`config.mk`:
```
export PLATFORM = ihp-sg13g2
export DESIGN_NAME = mc_main_ctrl
export DESIGN_NICKNAME = d
export VERILOG_FILES = /design/src/rtl/mc_ctrl_pkg.sv /design/src/rtl/mc_op_class.sv /design/src/rtl/mc_main_ctrl.sv
export SDC_FILE = /design/constraint.sdc
export NUM_CORES = 1
export LEC_CHECK = 0
export ABC_AREA = 1
export ABC_CLOCK_PERIOD_IN_PS = 2400
export BUFFER_PORTS_ARGS = -buffer_cell sg13g2_buf_1
export CAP_MARGIN = 10
export CORE_MARGIN = 25
export CORE_UTILIZATION = 50
export DETAILED_ROUTE_END_ITERATION = 8
export PLACE_DENSITY_LB_ADDON = 0.2
export SLEW_MARGIN = 20
export SYNTH_ARGS = -nofsm -noshare
export SYNTH_HDL_FRONTEND = slang
export SYNTH_SLANG_ARGS = --single-unit
```
`constraint.sdc`:
```
create_clock -name clk -period 2.4 [get_ports clk]
set_input_delay 0.24 -clock clk [delete_from_list [all_inputs] [get_ports clk]]
set_output_delay 0.24 -clock clk [all_outputs]
set_load 0.1 [all_outputs]
```
`src/rtl/mc_ctrl_pkg.sv`:
```
// Shared types and encodings for the multicycle main controller and its
// opcode classifier.
package mc_ctrl_pkg;

    typedef enum logic [3:0] {
        FETCH  = 4'd0,
        DECODE = 4'd1,
        EXEC   = 4'd2,
        ALUWB  = 4'd3,
        IEXEC  = 4'd4,
        IWB    = 4'd5,
        MEMADR = 4'd6,
        MEMRD  = 4'd7,
        MEMWB  = 4'd8,
        MEMWR  = 4'd9,
        BRANCH = 4'd10,
        JUMP   = 4'd11,
        TRAP   = 4'd12
    } state_t;

    localparam logic [4:0] OP_ADDI = 5'b11000;
    localparam logic [4:0] OP_SUBI = 5'b11001;
    localparam logic [4:0] OP_LW   = 5'b11010;
    localparam logic [4:0] OP_SW   = 5'b11011;
    localparam logic [4:0] OP_BEQ  = 5'b11100;
    localparam logic [4:0] OP_BNE  = 5'b11101;
    localparam logic [4:0] OP_J    = 5'b00000;
    localparam logic [4:0] OP_JAL  = 5'b00111;

    // Bit positions inside the one-hot class vector.
    localparam int CLS_R    = 0;
    localparam int CLS_ADDI = 1;
    localparam int CLS_SUBI = 2;
    localparam int CLS_LW   = 3;
    localparam int CLS_SW   = 4;
    localparam int CLS_BEQ  = 5;
    localparam int CLS_BNE  = 6;
    localparam int CLS_J    = 7;
    localparam int CLS_JAL  = 8;
    localparam int CLS_N    = 9;

    typedef logic [CLS_N-1:0] cls_t;

    localparam logic [1:0] ALUOP_ADD   = 2'b00;
    localparam logic [1:0] ALUOP_RTYPE = 2'b10;
    localparam logic [1:0] ALUOP_SUB   = 2'b11;

    localparam logic [1:0] PCSRC_ALU    = 2'b00;
    localparam logic [1:0] PCSRC_ALUOUT = 2'b01;
    localparam logic [1:0] PCSRC_JUMP   = 2'b10;
    localparam logic [1:0] PCSRC_TRAP   = 2'b11;

    localparam logic [1:0] SRCB_REGB  = 2'b00;
    localparam logic [1:0] SRCB_ONE   = 2'b01;
    localparam logic [1:0] SRCB_IMM   = 2'b10;

    typedef struct packed {
        logic       iord;
        logic       memread;
        logic       memwrite;
        logic       irwrite;
        logic       pcwrite;
        logic       pcwrite_eq;
        logic       pcwrite_ne;
        logic       alusrca;
        logic [1:0] alusrcb;
        logic [1:0] aluop;
        logic [1:0] pcsrc;
        logic       regdst;
        logic       memtoreg;
        logic       regwrite;
        logic       link;
        logic       illegal;
    } ctrl_t;

endpackage

```
`src/rtl/mc_op_class.sv`:
```
// Combinational opcode classifier: top five opcode bits to a one-hot class
// vector plus an illegal flag.
module mc_op_class
    import mc_ctrl_pkg::*;
(
    input  logic [4:0] op5,
    output cls_t       cls,
    output logic       illegal
);

    always_comb begin
        cls = '0;
        if (op5[4:3] == 2'b01 || op5[4:3] == 2'b10) begin
            cls[CLS_R] = 1'b1;
        end else begin
            case (op5)
                OP_ADDI: cls[CLS_ADDI] = 1'b1;
                OP_SUBI: cls[CLS_SUBI] = 1'b1;
                OP_LW:   cls[CLS_LW]   = 1'b1;
                OP_SW:   cls[CLS_SW]   = 1'b1;
                OP_BEQ:  cls[CLS_BEQ]  = 1'b1;
                OP_BNE:  cls[CLS_BNE]  = 1'b1;
                OP_J:    cls[CLS_J]    = 1'b1;
                OP_JAL:  cls[CLS_JAL]  = 1'b1;
                default: cls = '0;
            endcase
        end
        illegal = ~|cls;
    end

endmodule

```
`src/rtl/mc_main_ctrl.sv`:
```
// Multicycle main controller: sequences each instruction through its states,
// stalls on mem_ready, traps illegal opcodes and counts retired instructions.
module mc_main_ctrl
    import mc_ctrl_pkg::*;
#(
    parameter int OP_W  = 5,
    parameter int CNT_W = 16
) (
    input  logic             clk,
    input  logic             reset_n,
    input  logic [OP_W-1:0]  op,
    input  logic             mem_ready,
    output logic             iord,
    output logic             memread,
    output logic             memwrite,
    output logic             irwrite,
    output logic             pcwrite,
    output logic             pcwrite_eq,
    output logic             pcwrite_ne,
    output logic             alusrca,
    output logic [1:0]       alusrcb,
    output logic [1:0]       aluop,
    output logic [1:0]       pcsrc,
    output logic             regdst,
    output logic             memtoreg,
    output logic             regwrite,
    output logic             link,
    output logic             illegal,
    output logic [CNT_W-1:0] instr_count
);

    state_t           state_q, state_d;
    logic [CNT_W-1:0] cnt_q, cnt_d;
    // Sub-class selectors captured in DECODE so later states ignore op.
    logic             sw_q, sw_d;
    logic             bne_q, bne_d;
    logic             jal_q, jal_d;

    cls_t  cls;
    logic  cls_illegal;
    logic  retire;
    ctrl_t ctrl;

    mc_op_class u_op_class (
        .op5     (op[OP_W-1 -: 5]),
        .cls     (cls),
        .illegal (cls_illegal)
    );

    always_ff @(posedge clk or negedge reset_n) begin
        if (!reset_n) begin
            state_q <= FETCH;
            cnt_q   <= '0;
            sw_q    <= 1'b0;
            bne_q   <= 1'b0;
            jal_q   <= 1'b0;
        end else begin
            state_q <= state_d;
            cnt_q   <= cnt_d;
            sw_q    <= sw_d;
            bne_q   <= bne_d;
            jal_q   <= jal_d;
        end
    end

    always_comb begin
        state_d = state_q;
        sw_d    = sw_q;
        bne_d   = bne_q;
        jal_d   = jal_q;
        retire  = 1'b0;
        ctrl    = '0;

        case (state_q)
            FETCH: begin
                ctrl.memread = 1'b1;
                ctrl.alusrcb = SRCB_ONE;
                ctrl.aluop   = ALUOP_ADD;
                ctrl.pcsrc   = PCSRC_ALU;
                ctrl.irwrite = mem_ready;
                ctrl.pcwrite = mem_ready;
                if (mem_ready) state_d = DECODE;
            end
            DECODE: begin
                ctrl.alusrcb = SRCB_IMM;
                ctrl.aluop   = ALUOP_ADD;
                sw_d  = cls[CLS_SW];
                bne_d = cls[CLS_BNE];
                jal_d = cls[CLS_JAL];
                if (cls_illegal)                          state_d = TRAP;
                else if (cls[CLS_R])                      state_d = EXEC;
                else if (cls[CLS_ADDI] || cls[CLS_SUBI])  state_d = IEXEC;
                else if (cls[CLS_LW] || cls[CLS_SW])      state_d = MEMADR;
                else if (cls[CLS_BEQ] || cls[CLS_BNE])    state_d = BRANCH;
                else                                      state_d = JUMP;
            end
            EXEC: begin
                ctrl.alusrca = 1'b1;
                ctrl.alusrcb = SRCB_REGB;
                ctrl.aluop   = ALUOP_RTYPE;
                state_d      = ALUWB;
            end
            ALUWB: begin
                ctrl.regdst   = 1'b1;
                ctrl.regwrite = 1'b1;
                retire        = 1'b1;
                state_d       = FETCH;
            end
            IEXEC: begin
                ctrl.alusrca = 1'b1;
                ctrl.alusrcb = SRCB_IMM;
                ctrl.aluop   = cls[CLS_SUBI] ? ALUOP_SUB : ALUOP_ADD;
                state_d      = IWB;
            end
            IWB: begin
                ctrl.regwrite = 1'b1;
                retire        = 1'b1;
                state_d       = FETCH;
            end
            MEMADR: begin
                ctrl.alusrca = 1'b1;
                ctrl.alusrcb = SRCB_IMM;
                ctrl.aluop   = ALUOP_ADD;
                state_d      = sw_q ? MEMWR : MEMRD;
            end
            MEMRD: begin
                ctrl.memread = 1'b1;
                ctrl.iord    = 1'b1;
                if (mem_ready) state_d = MEMWB;
            end
            MEMWB: begin
                ctrl.memtoreg = 1'b1;
                ctrl.regwrite = 1'b1;
                retire        = 1'b1;
                state_d       = FETCH;
            end
            MEMWR: begin
                ctrl.memwrite = 1'b1;
                ctrl.iord     = 1'b1;
                if (mem_ready) begin
                    retire  = 1'b1;
                    state_d = FETCH;
                end
            end
            BRANCH: begin
                ctrl.alusrca    = 1'b1;
                ctrl.alusrcb    = SRCB_REGB;
                ctrl.aluop      = ALUOP_SUB;
                ctrl.pcsrc      = PCSRC_ALUOUT;
                ctrl.pcwrite_eq = ~bne_q;
                ctrl.pcwrite_ne = bne_q;
                retire          = 1'b1;
                state_d         = FETCH;
            end
            JUMP: begin
                ctrl.pcsrc    = PCSRC_JUMP;
                ctrl.pcwrite  = 1'b1;
                ctrl.link     = jal_q;
                ctrl.regwrite = jal_q;
                retire        = 1'b1;
                state_d       = FETCH;
            end
            TRAP: begin
                ctrl.illegal = 1'b1;
                ctrl.pcsrc   = PCSRC_TRAP;
                ctrl.pcwrite = 1'b1;
                state_d      = FETCH;
            end
            default: state_d = FETCH;
        endcase

        cnt_d = cnt_q + {{(CNT_W-1){1'b0}}, retire};
    end

    // Outputs are gated by reset_n so nothing strobes while reset is held.
    assign iord        = reset_n & ctrl.iord;
    assign memread     = reset_n & ctrl.memread;
    assign memwrite    = reset_n & ctrl.memwrite;
    assign irwrite     = reset_n & ctrl.irwrite;
    assign pcwrite     = reset_n & ctrl.pcwrite;
    assign pcwrite_eq  = reset_n & ctrl.pcwrite_eq;
    assign pcwrite_ne  = reset_n & ctrl.pcwrite_ne;
    assign alusrca     = reset_n & ctrl.alusrca;
    assign alusrcb     = reset_n ? ctrl.alusrcb : 2'b00;
    assign aluop       = reset_n ? ctrl.aluop   : 2'b00;
    assign pcsrc       = reset_n ? ctrl.pcsrc   : 2'b00;
    assign regdst      = reset_n & ctrl.regdst;
    assign memtoreg    = reset_n & ctrl.memtoreg;
    assign regwrite    = reset_n & ctrl.regwrite;
    assign link        = reset_n & ctrl.link;
    assign illegal     = reset_n & ctrl.illegal;
    assign instr_count = cnt_q;

endmodule

```
`ihp-sg13g2_excerpts/config.mk`:
```
# From ihp-sg13g2/config.mk (excerpt)
# A value set with ?= is a default, which the design's own settings replace.
export DONT_USE_CELLS += \
sg13g2_lgcp_1 \
sg13g2_sighold \
sg13g2_slgcp_1 \
sg13g2_dfrbp_2
export IO_PLACER_V ?= Metal2
export IO_PLACER_H ?= Metal3
export CORE_MARGIN ?= 17.5
export PLACE_DENSITY ?= 0.65
export MIN_ROUTING_LAYER    ?= Metal2
export MAX_ROUTING_LAYER    ?= Metal5
```
`ihp-sg13g2_excerpts/tech.lef`:
```
# From ihp-sg13g2/lef/sg13g2_tech.lef (excerpt)
LAYER Metal1
  TYPE ROUTING ;
  DIRECTION HORIZONTAL ;
  PITCH 0.42 ;
  WIDTH 0.16 ;
END Metal1
LAYER Metal2
  TYPE ROUTING ;
  DIRECTION VERTICAL ;
  PITCH 0.48 ;
  WIDTH 0.20 ;
END Metal2
LAYER Metal3
  TYPE ROUTING ;
  DIRECTION HORIZONTAL ;
  PITCH 0.42 ;
  WIDTH 0.20 ;
END Metal3
LAYER Metal4
  TYPE ROUTING ;
  DIRECTION VERTICAL ;
  PITCH 0.48 ;
  WIDTH 0.20 ;
END Metal4
LAYER Metal5
  TYPE ROUTING ;
  DIRECTION HORIZONTAL ;
  PITCH 0.42 ;
  WIDTH 0.20 ;
END Metal5
# From ihp-sg13g2/lef/sg13g2_stdcell.lef (excerpt)
SITE CoreSite
  CLASS CORE ;
  SIZE 0.48 BY 3.78 ;
END CoreSite
```
`ihp-sg13g2_excerpts/setRC.tcl`:
```
# From ihp-sg13g2/setRC.tcl (excerpt)
# Resistance in kohm and capacitance in pF, per um of wire. Final timing uses extracted values instead.
set_layer_rc -layer Metal2 -resistance 2.53519E-03 -capacitance 1.69121E-04
set_layer_rc -layer Metal3 -resistance 1.54329E-03 -capacitance 1.82832E-04
set_layer_rc -layer Metal4 -resistance 6.31424E-04 -capacitance 1.66454E-04
set_layer_rc -layer Metal5 -resistance 6.84051E-04 -capacitance 8.57431E-05
set_wire_rc -signal -resistance 2.07259E-03 -capacitance 1.73072E-04
set_wire_rc -clock -resistance 2.48603E-03 -capacitance 1.44812E-04
```
`ihp-sg13g2_excerpts/cells.lib`:
```
/* Parts of the Liberty data used for synthesis and timing (excerpt, values as in the source). It
   holds, for a selection of cell families, the type with the most total area after synthesis of the
   first run. Some cells of the worst setup path after layout of the first run are included. Some of
   that path's arcs have their delay table, in full. The other tables are samples, cut to their
   first index points. Other cells, attributes and tables are omitted. */
/* ihp-sg13g2/lib/sg13g2_stdcell_typ_1p20V_25C.lib */
library (sg13g2_stdcell_typ_1p20V_25C) {
  delay_model : table_lookup;
  capacitive_load_unit (1,pf);
  leakage_power_unit : "1pW";
  time_unit : "1ns";
  voltage_unit : "1V";
  nom_temperature : 25;
  nom_voltage : 1.2;
  operating_conditions (sg13g2_stdcell_typ_1p20V_25C) {
    process : 1;
    temperature : 25;
    voltage : 1.2;
  }
  lu_table_template (TIMING_DELAY_7x7ds1) {
    variable_1 : input_net_transition;
    variable_2 : total_output_net_capacitance;
  }
  power_lut_template (passive_POWER_7x1ds1) {
    variable_1 : input_transition_time;
  }
  cell (sg13g2_dfrbpq_1) {
    area : 48.9888;
    cell_leakage_power : 510.516;
    pin (Q) {
      direction : "output";
      function : "IQ";
    }
    pin (CLK) {
      direction : "input";
      capacitance : 0.00276968;
      rise_capacitance : 0.00296935;
      fall_capacitance : 0.00253673;
      internal_power () {
        rise_power (passive_POWER_7x1ds1) {
          index_1 ("0.0186, 0.0966");
          values ( \
            "0.0110468, 0.0106605" \
          );
        }
      }
    }
    pin (D) {
      direction : "input";
      capacitance : 0.00141962;
      rise_capacitance : 0.00140953;
      fall_capacitance : 0.00142972;
    }
    pin (RESET_B) {
      direction : "input";
      capacitance : 0.00508666;
      rise_capacitance : 0.00509659;
      fall_capacitance : 0.00507838;
    }
    ff (IQ,IQN) {
      clear : "RESET_B'";
      clocked_on : "CLK";
      next_state : "D";
    }
  }
  cell (sg13g2_inv_1) {
    area : 5.4432;
    cell_leakage_power : 63.0032;
    pin (Y) {
      direction : "output";
      function : "!(A)";
    }
    pin (A) {
      direction : "input";
      capacitance : 0.00286745;
      rise_capacitance : 0.0029192;
      fall_capacitance : 0.00281571;
    }
  }
  cell (sg13g2_nand2_1) {
    area : 7.2576;
    cell_leakage_power : 81.2456;
    pin (Y) {
      direction : "output";
      function : "!(A*B)";
    }
    pin (A) {
      direction : "input";
      capacitance : 0.00288593;
      rise_capacitance : 0.00292764;
      fall_capacitance : 0.00284422;
    }
    pin (B) {
      direction : "input";
      capacitance : 0.00297812;
      rise_capacitance : 0.00309603;
      fall_capacitance : 0.0028602;
    }
  }
  cell (sg13g2_nand4_1) {
    area : 10.8864;
    pin (Y) {
      direction : "output";
      function : "!(A*B*C*D)";
      timing () {
        related_pin : "A";
        timing_sense : negative_unate;
        timing_type : combinational;
        cell_fall (TIMING_DELAY_7x7ds1) {
          index_1 ("0.0186, 0.0966, 0.174, 0.3294, 0.6408, 1.263, 2.5074");
          index_2 ("0.001, 0.0234, 0.039, 0.0648, 0.108, 0.18, 0.3");
          values ( \
            "0.0571422, 0.23621, 0.358715, 0.560983, 0.899797, 1.46363, 2.40448", \
            "0.0832838, 0.269501, 0.392465, 0.595222, 0.934148, 1.49842, 2.43911", \
            "0.101703, 0.302745, 0.426483, 0.629321, 0.968394, 1.53301, 2.47339", \
            "0.128065, 0.362824, 0.492718, 0.69756, 1.03638, 1.60097, 2.54196", \
            "0.166688, 0.458366, 0.607765, 0.829731, 1.17673, 1.74079, 2.68016", \
            "0.222943, 0.598115, 0.783269, 1.04512, 1.43144, 2.02012, 2.9652", \
            "0.306275, 0.798252, 1.03454, 1.36326, 1.83016, 2.50546, 3.51282" \
          );
        }
      }
    }
    pin (A) {
      direction : "input";
      capacitance : 0.00287103;
      rise_capacitance : 0.00290247;
      fall_capacitance : 0.00283958;
    }
    pin (B) {
      direction : "input";
      capacitance : 0.00301034;
      rise_capacitance : 0.00310698;
      fall_capacitance : 0.00291369;
    }
    pin (C) {
      direction : "input";
      capacitance : 0.00302907;
      rise_capacitance : 0.00313842;
      fall_capacitance : 0.00291972;
    }
    pin (D) {
      direction : "input";
      capacitance : 0.00299934;
      rise_capacitance : 0.00312127;
      fall_capacitance : 0.00287742;
    }
  }
  cell (sg13g2_nor2_1) {
    area : 7.2576;
    cell_leakage_power : 82.9235;
    pin (Y) {
      direction : "output";
      function : "!(A+B)";
      timing () {
        related_pin : "B";
        timing_sense : negative_unate;
        timing_type : combinational;
        cell_rise (TIMING_DELAY_7x7ds1) {
          index_1 ("0.0186, 0.0966, 0.174, 0.3294, 0.6408, 1.263, 2.5074");
          index_2 ("0.001, 0.0234, 0.039, 0.0648, 0.108, 0.18, 0.3");
          values ( \
            "0.0354437, 0.167884, 0.257977, 0.406183, 0.654438, 1.06774, 1.75696", \
            "0.0583183, 0.203188, 0.293381, 0.442158, 0.690831, 1.10461, 1.79402", \
            "0.0706742, 0.236449, 0.327929, 0.476635, 0.725244, 1.14, 1.82824", \
            "0.0875366, 0.294866, 0.395804, 0.54924, 0.798443, 1.21217, 1.90141", \
            "0.110238, 0.382659, 0.507416, 0.682432, 0.944948, 1.36212, 2.05097", \
            "0.139966, 0.503209, 0.664244, 0.885028, 1.19355, 1.64636, 2.34522", \
            "0.178398, 0.659607, 0.878351, 1.16965, 1.5666, 2.11326, 2.89652" \
          );
        }
      }
    }
    pin (A) {
      direction : "input";
      capacitance : 0.00304068;
      rise_capacitance : 0.00301218;
      fall_capacitance : 0.00306918;
    }
    pin (B) {
      direction : "input";
      capacitance : 0.00291906;
      rise_capacitance : 0.00299277;
      fall_capacitance : 0.00284534;
    }
  }
  cell (sg13g2_o21ai_1) {
    area : 9.072;
    cell_leakage_power : 126.64;
    pin (Y) {
      direction : "output";
      function : "!((A1+A2)*B1)";
    }
    pin (A1) {
      direction : "input";
      capacitance : 0.00337155;
      rise_capacitance : 0.00346418;
      fall_capacitance : 0.00327892;
    }
    pin (A2) {
      direction : "input";
      capacitance : 0.0033406;
      rise_capacitance : 0.00352754;
      fall_capacitance : 0.00315366;
    }
    pin (B1) {
      direction : "input";
      capacitance : 0.00320963;
      rise_capacitance : 0.00329962;
      fall_capacitance : 0.00311964;
    }
  }
}
```
Cells and area after synthesis of the first run, for the excerpt's cell types:

Cells by type
* dfrbpq_1: count 23, area of all instances 1126.7 um^2
* nand2_1: count 22, area of all instances 159.7 um^2
* inv_1: count 27, area of all instances 147.0 um^2
* nor2_1: count 19, area of all instances 137.9 um^2
* o21ai_1: count 11, area of all instances 99.8 um^2
* nand4_1: count 6, area of all instances 65.3 um^2
* types not in the excerpt (17): count 63, area of all instances 691.2 um^2
* all cells: count 171, area of all instances 2427.6 um^2

Worst setup path after layout of the first run, arc by arc:

With extracted wires. A load is pins plus wire; the timer also models wire resistance, so a delay can differ from the table's value at that load.

* path kind: register -> register
* launch clock arrival: 0.1982 ns

Arc by arc
* dfrbpq_1: timing arc CLK -> Q, transitions rise -> rise, input wire delay 0.0000 ns, input slew 0.0686 ns, fanout 6, load capacitance 0.0403 pF, arc delay 0.2929 ns, output arrival 0.4911 ns
* nor2_2: timing arc A -> Y, transitions rise -> fall, input wire delay 0.0002 ns, input slew 0.1683 ns, fanout 4, load capacitance 0.0204 pF, arc delay 0.1103 ns, output arrival 0.6016 ns
* nor2_1: timing arc A -> Y, transitions fall -> rise, input wire delay 0.0002 ns, input slew 0.0735 ns, fanout 1, load capacitance 0.0042 pF, arc delay 0.0778 ns, output arrival 0.6796 ns
* nand2_1: timing arc A -> Y, transitions rise -> fall, input wire delay 0.0000 ns, input slew 0.0564 ns, fanout 1, load capacitance 0.0035 pF, arc delay 0.0529 ns, output arrival 0.7324 ns
* nand3_1: timing arc C -> Y, transitions fall -> rise, input wire delay 0.0000 ns, input slew 0.0386 ns, fanout 4, load capacitance 0.0166 pF, arc delay 0.0862 ns, output arrival 0.8187 ns
* nand4_1: timing arc A -> Y, transitions rise -> fall, input wire delay 0.0002 ns, input slew 0.0862 ns, fanout 3, load capacitance 0.0165 pF, arc delay 0.2078 ns, output arrival 1.0267 ns
* nor3_2: timing arc C -> Y, transitions fall -> rise, input wire delay 0.0001 ns, input slew 0.2110 ns, fanout 4, load capacitance 0.0188 pF, arc delay 0.1813 ns, output arrival 1.2080 ns
* nand4_1: timing arc A -> Y, transitions rise -> fall, input wire delay 0.0002 ns, input slew 0.1690 ns, fanout 3, load capacitance 0.0163 pF, arc delay 0.2370 ns, output arrival 1.4453 ns
* nor3_2: timing arc C -> Y, transitions fall -> rise, input wire delay 0.0001 ns, input slew 0.2197 ns, fanout 4, load capacitance 0.0175 pF, arc delay 0.1766 ns, output arrival 1.6220 ns
* nand3_1: timing arc A -> Y, transitions rise -> fall, input wire delay 0.0002 ns, input slew 0.1630 ns, fanout 4, load capacitance 0.0198 pF, arc delay 0.2210 ns, output arrival 1.8431 ns
* nor2_1: timing arc B -> Y, transitions fall -> rise, input wire delay 0.0002 ns, input slew 0.1994 ns, fanout 2, load capacitance 0.0081 pF, arc delay 0.1279 ns, output arrival 1.9712 ns
* nand3_1: timing arc A -> Y, transitions rise -> fall, input wire delay 0.0001 ns, input slew 0.1087 ns, fanout 1, load capacitance 0.0051 pF, arc delay 0.0996 ns, output arrival 2.0710 ns
* nand2_1: timing arc A -> Y, transitions fall -> rise, input wire delay 0.0000 ns, input slew 0.0784 ns, fanout 1, load capacitance 0.0033 pF, arc delay 0.0471 ns, output arrival 2.1181 ns
* nand2_1: timing arc A -> Y, transitions rise -> fall, input wire delay 0.0000 ns, input slew 0.0354 ns, fanout 1, load capacitance 0.0050 pF, arc delay 0.0526 ns, output arrival 2.1707 ns

* arrival: 2.1707 ns
* required time: 2.4855 ns
* slack: 0.3147 ns

==> results of run 1 <==
layout make-up:
class / count / area [um^2]
clock buffers: 5 / 45.4
fillers: 264 / 1860
inverters: 30 / 187
multi-input cells: 118 / 1110
repair buffers: 47 / 368
clock inverters: 1 / 5.44
flip-flops and latches: 23 / 1130
registers in the layout, summed over array words and instances, names as in the netlist:
name / flops
bne_q: 1
jal_q: 1
state_q: 4
sw_q: 1
instr_count: 16
critical path: stages (launching register included):
cell      delay (ps)
dfrbpq_1         290
nor2_2           110
nor2_1            80
nand2_1           50
nand3_1           90
nand4_1          210
nor3_2           180
nand4_1          240
nor3_2           180
nand3_1          220
nor2_1           130
nand3_1          100
nand2_1           50
nand2_1           50
kinds of logic (layout without fill, tap and decap cells):
kind of cell / Yosys count / in the layout
DFF: 23 / 23
and+or+nand+nor: 87 / 87
xor gates and xnor gates: 11 / 11
AOI/OAI and AO/OA: 20 / 20
buffers and inverters: 30 / 83
synthesized netlist by cell type, types with 4 or more instances:
cell,number
inv_1,27
nor2_1,19
o21ai_1,11
nor3_1,9
a21oi_1,7
nand4_1,6
xnor2_1,6
nor2b_1,4
nand2_2,6
xor2_1,5
nand3_1,10
dfrbpq_1,23
nand2_1,22
where the power goes:
part / total (mW) / switching, mW / internal (mW)
combinational: 0.717 / 0.559 / 0.158
clock: 0.118 / 0.0754 / 0.0429
sequential: 0.708 / 0.0672 / 0.641
how the worst max path moves through the flow:
stage                           start                        end  slack, ps  depth (start not counted)
2_1_floorplan  state_q[1]$_DFFE_PN0P_                    pcwrite        180                          4
3_3_place_gp   state_q[2]$_DFFE_PN0P_  instr_count[14]$_DFF_PN0_        480                         11
3_5_place_dp   state_q[1]$_DFFE_PN0P_  instr_count[15]$_DFF_PN0_        360                         13
4_1_cts        state_q[1]$_DFFE_PN0P_  instr_count[15]$_DFF_PN0_        330                         12
5_1_grt        state_q[1]$_DFFE_PN0P_  instr_count[15]$_DFF_PN0_         50                         13
6_report       state_q[1]$_DFFE_PN0P_  instr_count[15]$_DFF_PN0_        310                         13
layer usage:
| metal | GRT usage, % | wire, um |
|---|---|---|
| Metal3 | 7.85 | 2120 |
| Metal4 | 0 | 63 |
| Metal2 | 13.6 | 2850 |
| Metal5 | 0 | 0 |
metrics by stage:
stage | worst slack (ps) | cells | instance area, um^2
2_1_floorplan | 176 | 171 | 2430
3_3_place_gp | 479 | 218 | 2800
3_5_place_dp | 358 | 218 | 2800
4_1_cts | 329 | 224 | 2850
5_1_grt | 47.7 | 224 | 2850
6_report | 315 | 224 | 2850
==> out/results.tsv, run 1 <==
metric	value	unit
status	complete, no violations	
timing.rr.start	state_q[1]$_DFFE_PN0P_	
synth_xor_area_share	6.58	%
io_pins	43	
tns	0	ps
grt_antenna_before_repair	0	
track_usage	5.20	%
drtAntennaViolNets	0	
rows	18	
final_cell_mix	buf_1, inv_1, dfrbpq_1	
finClkSkew	10.1	ps
final_core_util	60.5	%
hpwl	4330	um
synth_area_leaders	dfrbpq_1, nand2_1, inv_1	
timing.hold.ws	250	ps
criticalPathCategory	flip-flop to flip-flop	
cp_max_fo	6	
drv_fanout	0	
grt_start_max_net_pins	9	
crit_path_start_kind	flip-flop	
drc	0	
hold_depth	3	
synthCells	171	
rr_worst_depth	13	
io_buffers	42	
clkSlewWorstSetupHoldPaths	70	ps
slew_violations	0	
synth-simple-area-share	31.6	%
drive_above_1_share	14.3	%
holdPathEnd	bne_q$_DFFE_PN0P_	
cp-end-kind	flip-flop	
die-area	0.0143	mm^2
yosys-mux-area-fraction	0	%
clockBufferDepth	2	
r2r_slack	310	ps
synth-seq-cells	23	
synth.top_cell.area_share	46.4	%
nNetsFinal	233	
nWellTaps	0	
grt_pass1_wl	8270	um
core-area	0.00470	mm^2
cellPowerDensity	542	mW/mm^2
synth_top_area_cell	dfrbpq_1	
numCtsBuffers	5	
hold_viol	0	
grt.overflow.total	0	
via_per_inst	5.58	
power.leakage	126	nW
hold_path.class	primary input to flip-flop	
synth_compound_area_share	7.70	%
globalplace.congestion	0.522	
synth_comb_area_leader	simple AND/OR/NAND/NOR gates	
vias	1249	
syn_area_per_cell	14.2	um^2
min_period	2090	ps
die_h	120	um
period_share	86.9	%
yosys_warnings	1	
htree_levels	2	
root_buffer	buf_2	
hold_buffers	0	
n_antenna_cell	0	
cp.arrival	2170	ps
syn_area	0.00243	mm^2
mappedNetlistNets	179	
cts_tree	built	
synth_seq_area_share	46.4	%
synth.distinct_cells	23	
fmax	480	MHz
start_util	51.6	%
power	1.54	mW
cap_viol_max_count	0	
r2r-end	instr_count[15]$_DFF_PN0_	
wirelength	5040	um
hp-start	op[0]	
dr.pass1.iters	4	
finalSetupViolations	0	
rsz0062_at_grt	no	
slew-limit-headroom	82.6	%
syn_to_final_growth	17.3	%
cts_resized	0	
fp.dieW	120	um
crit_required	2490	ps
first_iter_violations	94	
synthFlopType	dfrbpq_1	
layout_commonest_cell	buf_1	
worst_ir_drop_vdd	5550	uV
grt_pass1_vias	1319	
cts_setup_buffers	0	
tightestPinTransition	435	ps
wl_per_cell	22.5	um
cts_sinks	23	
clk_latency	200	ps
Power figures use the tool's default switching activity.
==> inputs of run 2 (changes only) <==
ABC_CLOCK_PERIOD_IN_PS = 1870   (was 2400)
CELL_PAD_IN_SITES_DETAIL_PLACEMENT = 1   (was unset)
CELL_PAD_IN_SITES_GLOBAL_PLACEMENT = 2   (was unset)
CORE_UTILIZATION = 29   (was 50)
clock period = 1.87 ns   (was 2.4 ns; I/O delays follow)
==> out/results.tsv, run 2 (same netlist as run 1, synthesis figures left out) <==
metric	value	unit
status	complete, no violations	
r2r-end	instr_count[15]$_DFF_PN0_	
finClkSkew	7.61	ps
hp-start	op[0]	
rr_worst_depth	12	
worst_ir_drop_vdd	8000	uV
syn_to_final_growth	25.9	%
layout_commonest_cell	buf_1	
cp_cell_sequence	nand2_2 -> nor2_2 -> nor2_2 -> nand3_1 -> nand4_1 -> nor3_2 -> nand4_1 -> nor3_2 -> nand3_1 -> nor3_2 -> nand3_1 -> nand2_1	
hold_viol	0	
hold_buffers	0	
criticalPathCategory	flip-flop to flip-flop	
metal4WireLength	25	um
fp.dieW	141	um
globalplace.congestion	0.530	
clkSlewWorstSetupHoldPaths	50	ps
hpwl	5150	um
r2r_slack	120	ps
timing.rr.start	state_q[2]$_DFFE_PN0P_	
final_area	0.00306	mm^2
slew-limit-headroom	82.6	%
drive_above_1_share	18.9	%
nFillCells	618	
cpMaxStageDelayCell	dfrbpq_2	
clockBufferDepth	2	
cap_viol_max_count	0	
grt_antenna_before_repair	0	
core-area	0.00789	mm^2
power	2.16	mW
cp.arrival	1830	ps
wl_per_cell	25.8	um
start_util	30.8	%
drv_fanout	0	
grt.overflow.total	0	
cts_tree	built	
crit_path_start_kind	flip-flop	
vias	1322	
root_buffer	buf_4	
period_share	93.8	%
nNetsFinal	252	
dr.pass1.iters	4	
wirelength	6300	um
grt_pass1_wl	9080	um
post_dp_cell_area	0.00285	mm^2
power.leakage	286	nW
drc	0	
hold_depth	3	
holdPathEnd	bne_q$_DFFE_PN0P_	
cp-end-kind	flip-flop	
drtAntennaViolNets	0	
track_usage	4.18	%
critPathMaxStageDelay	250	ps
final_cell_mix	buf_1, inv_1, nand2_1	
cts_sinks	23	
crit_required	1950	ps
first_iter_violations	40	
dr_wl_metal3	2750	um
htree_levels	2	
clk_latency	190	ps
die-area	0.0200	mm^2
cellPowerDensity	706	mW/mm^2
regArea	0.00114	mm^2
grt_start_max_net_pins	9	
io_buffers	42	
grt_pass1_vias	1364	
slew_violations	0	
n_antenna_cell	0	
via_per_inst	5.42	
nWellTaps	0	
final_core_util	38.8	%
stdcell_count	244	
fmax	570	MHz
min_period	1750	ps
rows	23	
io_pins	43	
numCtsBuffers	5	
dp.cells	222	
die_h	141	um
hold_path.class	primary input to flip-flop	
metal2Wirelength	3530	um
cp_max_fo	6	
multi_input_area	0.00112	mm^2
largest_reg_flops	16	
finalSetupViolations	0	
tightestPinTransition	436	ps
==> run 2: cell count changes in the layout (fill, tap and decap cells not counted), moves of 6 or more <==
| cell | previous run | this run |
|---|---|---|
| dfrbpq_2 | 0 | 6 |
| dfrbpq_1 | 23 | 17 |
| buf_1 | 35 | 49 |
| buf_4 | 1 | 7 |
==> run 2: metal layers <==
| layer | vias up | part of all wire [%] | GRT usage (%) |
|---|---|---|---|
| Metal5 | - | 0 | 0 |
| Metal4 | 0 | 0.40 | 0 |
| Metal3 | 6 | 44 | 6.66 |
| Metal2 | 604 | 56 | 10.5 |
| Metal1 | 712 | - | - |
==> run 2: worst max-delay path by stage <==
stage,startpoint,end,slack (ps),cells past startpoint
6_report,state_q[2]$_DFFE_PN0P_,instr_count[15]$_DFF_PN0_,120,12
5_1_grt,state_q[3]$_DFFE_PN0P_,instr_count[15]$_DFF_PN0_,-40,13
4_1_cts,state_q[1]$_DFFE_PN0P_,instr_count[15]$_DFF_PN0_,30,12
3_5_place_dp,state_q[1]$_DFFE_PN0P_,instr_count[15]$_DFF_PN0_,-30,12
3_3_place_gp,state_q[1]$_DFFE_PN0P_,instr_count[15]$_DFF_PN0_,90,12
2_1_floorplan,instr_count[2]$_DFF_PN0_,instr_count[15]$_DFF_PN0_,8,9
==> run 2: area by class of cell <==
class                      count  share of cell area, %
sequential                    23                   37.2
multi-input combinational    118                   36.8
timing repair buffer          66                   17.1
inverter                      30                   6.11
clock buffer                   6                   2.61
clock inverter                 1                  0.178
==> run 2: power breakdown <==
group,total (mW),switching [mW],internal [mW]
Clock,0.217,0.111,0.106
Combinational,1.01,0.763,0.249
Sequential,0.929,0.0917,0.837
==> run 2: metrics by stage <==
stage	hold WS [ps]	setup slack, ps	TNS, ps
floorplan	280	8.27	0
global placement	278	92.5	0
detailed placement	284	-27.4	-41.0
CTS	199	34.8	0
global route	213	-38.8	-62.8
finish	201	115	0
==> run 2: worst max-delay path, delay by kind of cell (launching register included) <==
family	cells	cell delay [ps]
flip-flops	1	250
AND/OR/NAND/NOR	12	1370
==> run 2: repair_timing <==
action,in CTS,in global routing
setup buffers,1,14
pin swaps,1,11
resized for setup,0,5
cloned,0,0
endpoints found under the setup margin,2,5
==> inputs of run 3 (changes only) <==
ABC_AREA = unset   (was 1)
CORE_ASPECT_RATIO = 1.2   (was unset)
CORE_UTILIZATION = 30   (was 29)
MAX_ROUTING_LAYER = Metal4   (was unset)
==> out/results.tsv, run 3 <==
metric	value	unit
hold_viol	0	
grt_pass1_vias	1611	
rows	27	
synth.top_cell.area_share	39.6	%
largest_reg_flops	16	
grt_pass1_wl	10400	um
cts_resized	0	
cp.arrival	1390	ps
grt_start_max_net_pins	9	
globalplace.congestion	0.616	
hpwl	5470	um
metal2Wirelength	3610	um
n_antenna_cell	0	
stdcell_count	251	
yosys_warnings	1	
clk_latency	190	ps
hold_path.class	primary input to flip-flop	
syn_area_per_cell	14.5	um^2
synth_top_area_cell	dfrbpq_1	
first_iter_violations	104	
clockPowerShare	8.2	%
rsz0062_at_grt	no	
synth-seq-cells	23	
clkSlewWorstSetupHoldPaths	50	ps
start_util	31.6	%
root_buffer	buf_4	
wl_per_cell	25.7	um
hold_buffers	0	
finClkSkew	6.43	ps
criticalPathCategory	flip-flop to output pin	
finalSetupViolations	0	
synth_area_leaders	dfrbpq_1, nand2_1, o21ai_1	
grt_antenna_before_repair	0	
synth_common_cells	dfrbpq_1, nand2_1, o21ai_1	
cts_setup_buffers	0	
via_per_inst	5.81	
switchingPower	1.20	mW
synth_seq_area_share	39.6	%
period_share	84.3	%
status	complete, no violations	
vias	1458	
dr_wl_metal3	2800	um
drv_fanout	0	
tns	0	ps
regArea	0.00113	mm^2
nWellTaps	0	
metal4WireLength	52	um
p_sw_share	48.9	%
nNetsFinal	260	
cp-end-kind	output pin	
numCtsBuffers	5	
clockBufferDepth	2	
synthCells	197	
synth_most_common_cell	dfrbpq_1	
htree_levels	2	
cp_max_fo	8	
die-area	0.0218	mm^2
syn_area	0.00285	mm^2
die_h	157	um
min_period	1580	ps
dp.cells	245	
crit_path_start_kind	flip-flop	
fmax	634	MHz
io_buffers	42	
power.leakage	346	nW
slew-limit-headroom	82.9	%
drive_above_1_share	15.5	%
crit_required	1680	ps
power	2.47	mW
drtAntennaViolNets	0	
core-area	0.00901	mm^2
nFillCells	682	
timing.hold.ws	234	ps
pwr-share-comb	53.6	%
post_dp_cell_area	0.00319	mm^2
cap_viol_max_count	0	
cts_sinks	23	
syn_to_final_growth	14.7	%
track_usage	5.90	%
intPower	1.26	mW
wirelength	6460	um
worst_ir_drop_vdd	6140	uV
p_seq_share	38.2	%
synthFlopType	dfrbpq_1	
dr.pass1.iters	4	
mappedNetlistNets	205	
synth.distinct_cells	32	
cellPowerDensity	754	mW/mm^2
grt.overflow.total	0	
multi_input_area	0.00148	mm^2
tightestPinTransition	429	ps
final_area	0.00327	mm^2
io_pins	43	
cts_tree	built	
drc	0	
final_cell_mix	buf_1, dfrbpq_1, nand2_1	
layout_commonest_cell	buf_1	
slew_violations	0	
fp.dieW	139	um
[run 3: logic make-up after synthesis]
logic type	after synthesis	synth area share [%]
buffers and inverters	30	9.36
xor gates and xnor gates	17	8.66
and+or+nand+nor	93	31.2
DFF	23	39.6
AOI/OAI and AO/OA	34	11.2
[run 3: final timing paths]
| check | from | endpoint | slack [ps] | cells after the start |
|---|---|---|---|---|
| worst min-delay path | op[2] | sw_q$_DFFE_PN0P_ | 230 | 4 |
| max in group asynchronous | reset_n | instr_count[10]$_DFF_PN0_ | 1270 | 2 |
| worst max register to register | state_q[0]$_DFFE_PN0P_ | instr_count[4]$_DFF_PN0_ | 520 | 8 |
| worst min register to register | instr_count[15]$_DFF_PN0_ | instr_count[15]$_DFF_PN0_ | 280 | 1 |
| worst max-delay path | state_q[1]$_DFFE_PN0P_ | aluop[1] | 290 | 5 |
| min in group asynchronous | reset_n | instr_count[13]$_DFF_PN0_ | 330 | 1 |
[run 3: layer usage]
metal | part of all wire (%) | GRT usage [%] | vias to the layer above
Metal5 | 0 | - | -
Metal2 | 56 | 10.9 | 658
Metal1 | - | - | 790
Metal3 | 43 | 6.63 | 10
Metal4 | 0.80 | 0 | 0
[run 3: power groups by stage]
| stage | clock [mW] | combinational, mW | sequential (mW) |
|---|---|---|---|
| CTS | 0.212 | 1.34 | 0.947 |
| global route | 0.227 | 1.44 | 0.962 |
| detailed placement | 0 | 1.34 | 0.955 |
| finish | 0.202 | 1.32 | 0.942 |
| floorplan | 0 | 0.847 | 1.23 |
| global placement | 0 | 1.35 | 0.955 |
[run 3: worst max-delay path, stage by stage (launching register included)]
cell and delay, ps:
dfrbpq_1 260, buf_2 150, nor3_1 120, nand4_1 190
a21oi_1 110, buf_1 360
[run 3: per-stage QoR]
| stage | setup slack (ps) | util (%) |
|---|---|---|
| final | 294 | 36.3 |
| after global routing | 129 | 36.3 |
| after CTS | 260 | 36.3 |
| after detailed placement | 479 | 35.4 |
| after global placement | 456 | 35.4 |
| after floorplan | -124 | - |
[run 3: area by class of cell]
cell class / count / area share, %
sequential: 23 / 34.5
multi-input combinational: 144 / 45.4
clock buffer: 5 / 2.22
inverter: 15 / 2.55
clock inverter: 1 / 0.167
timing repair buffer: 63 / 15.2
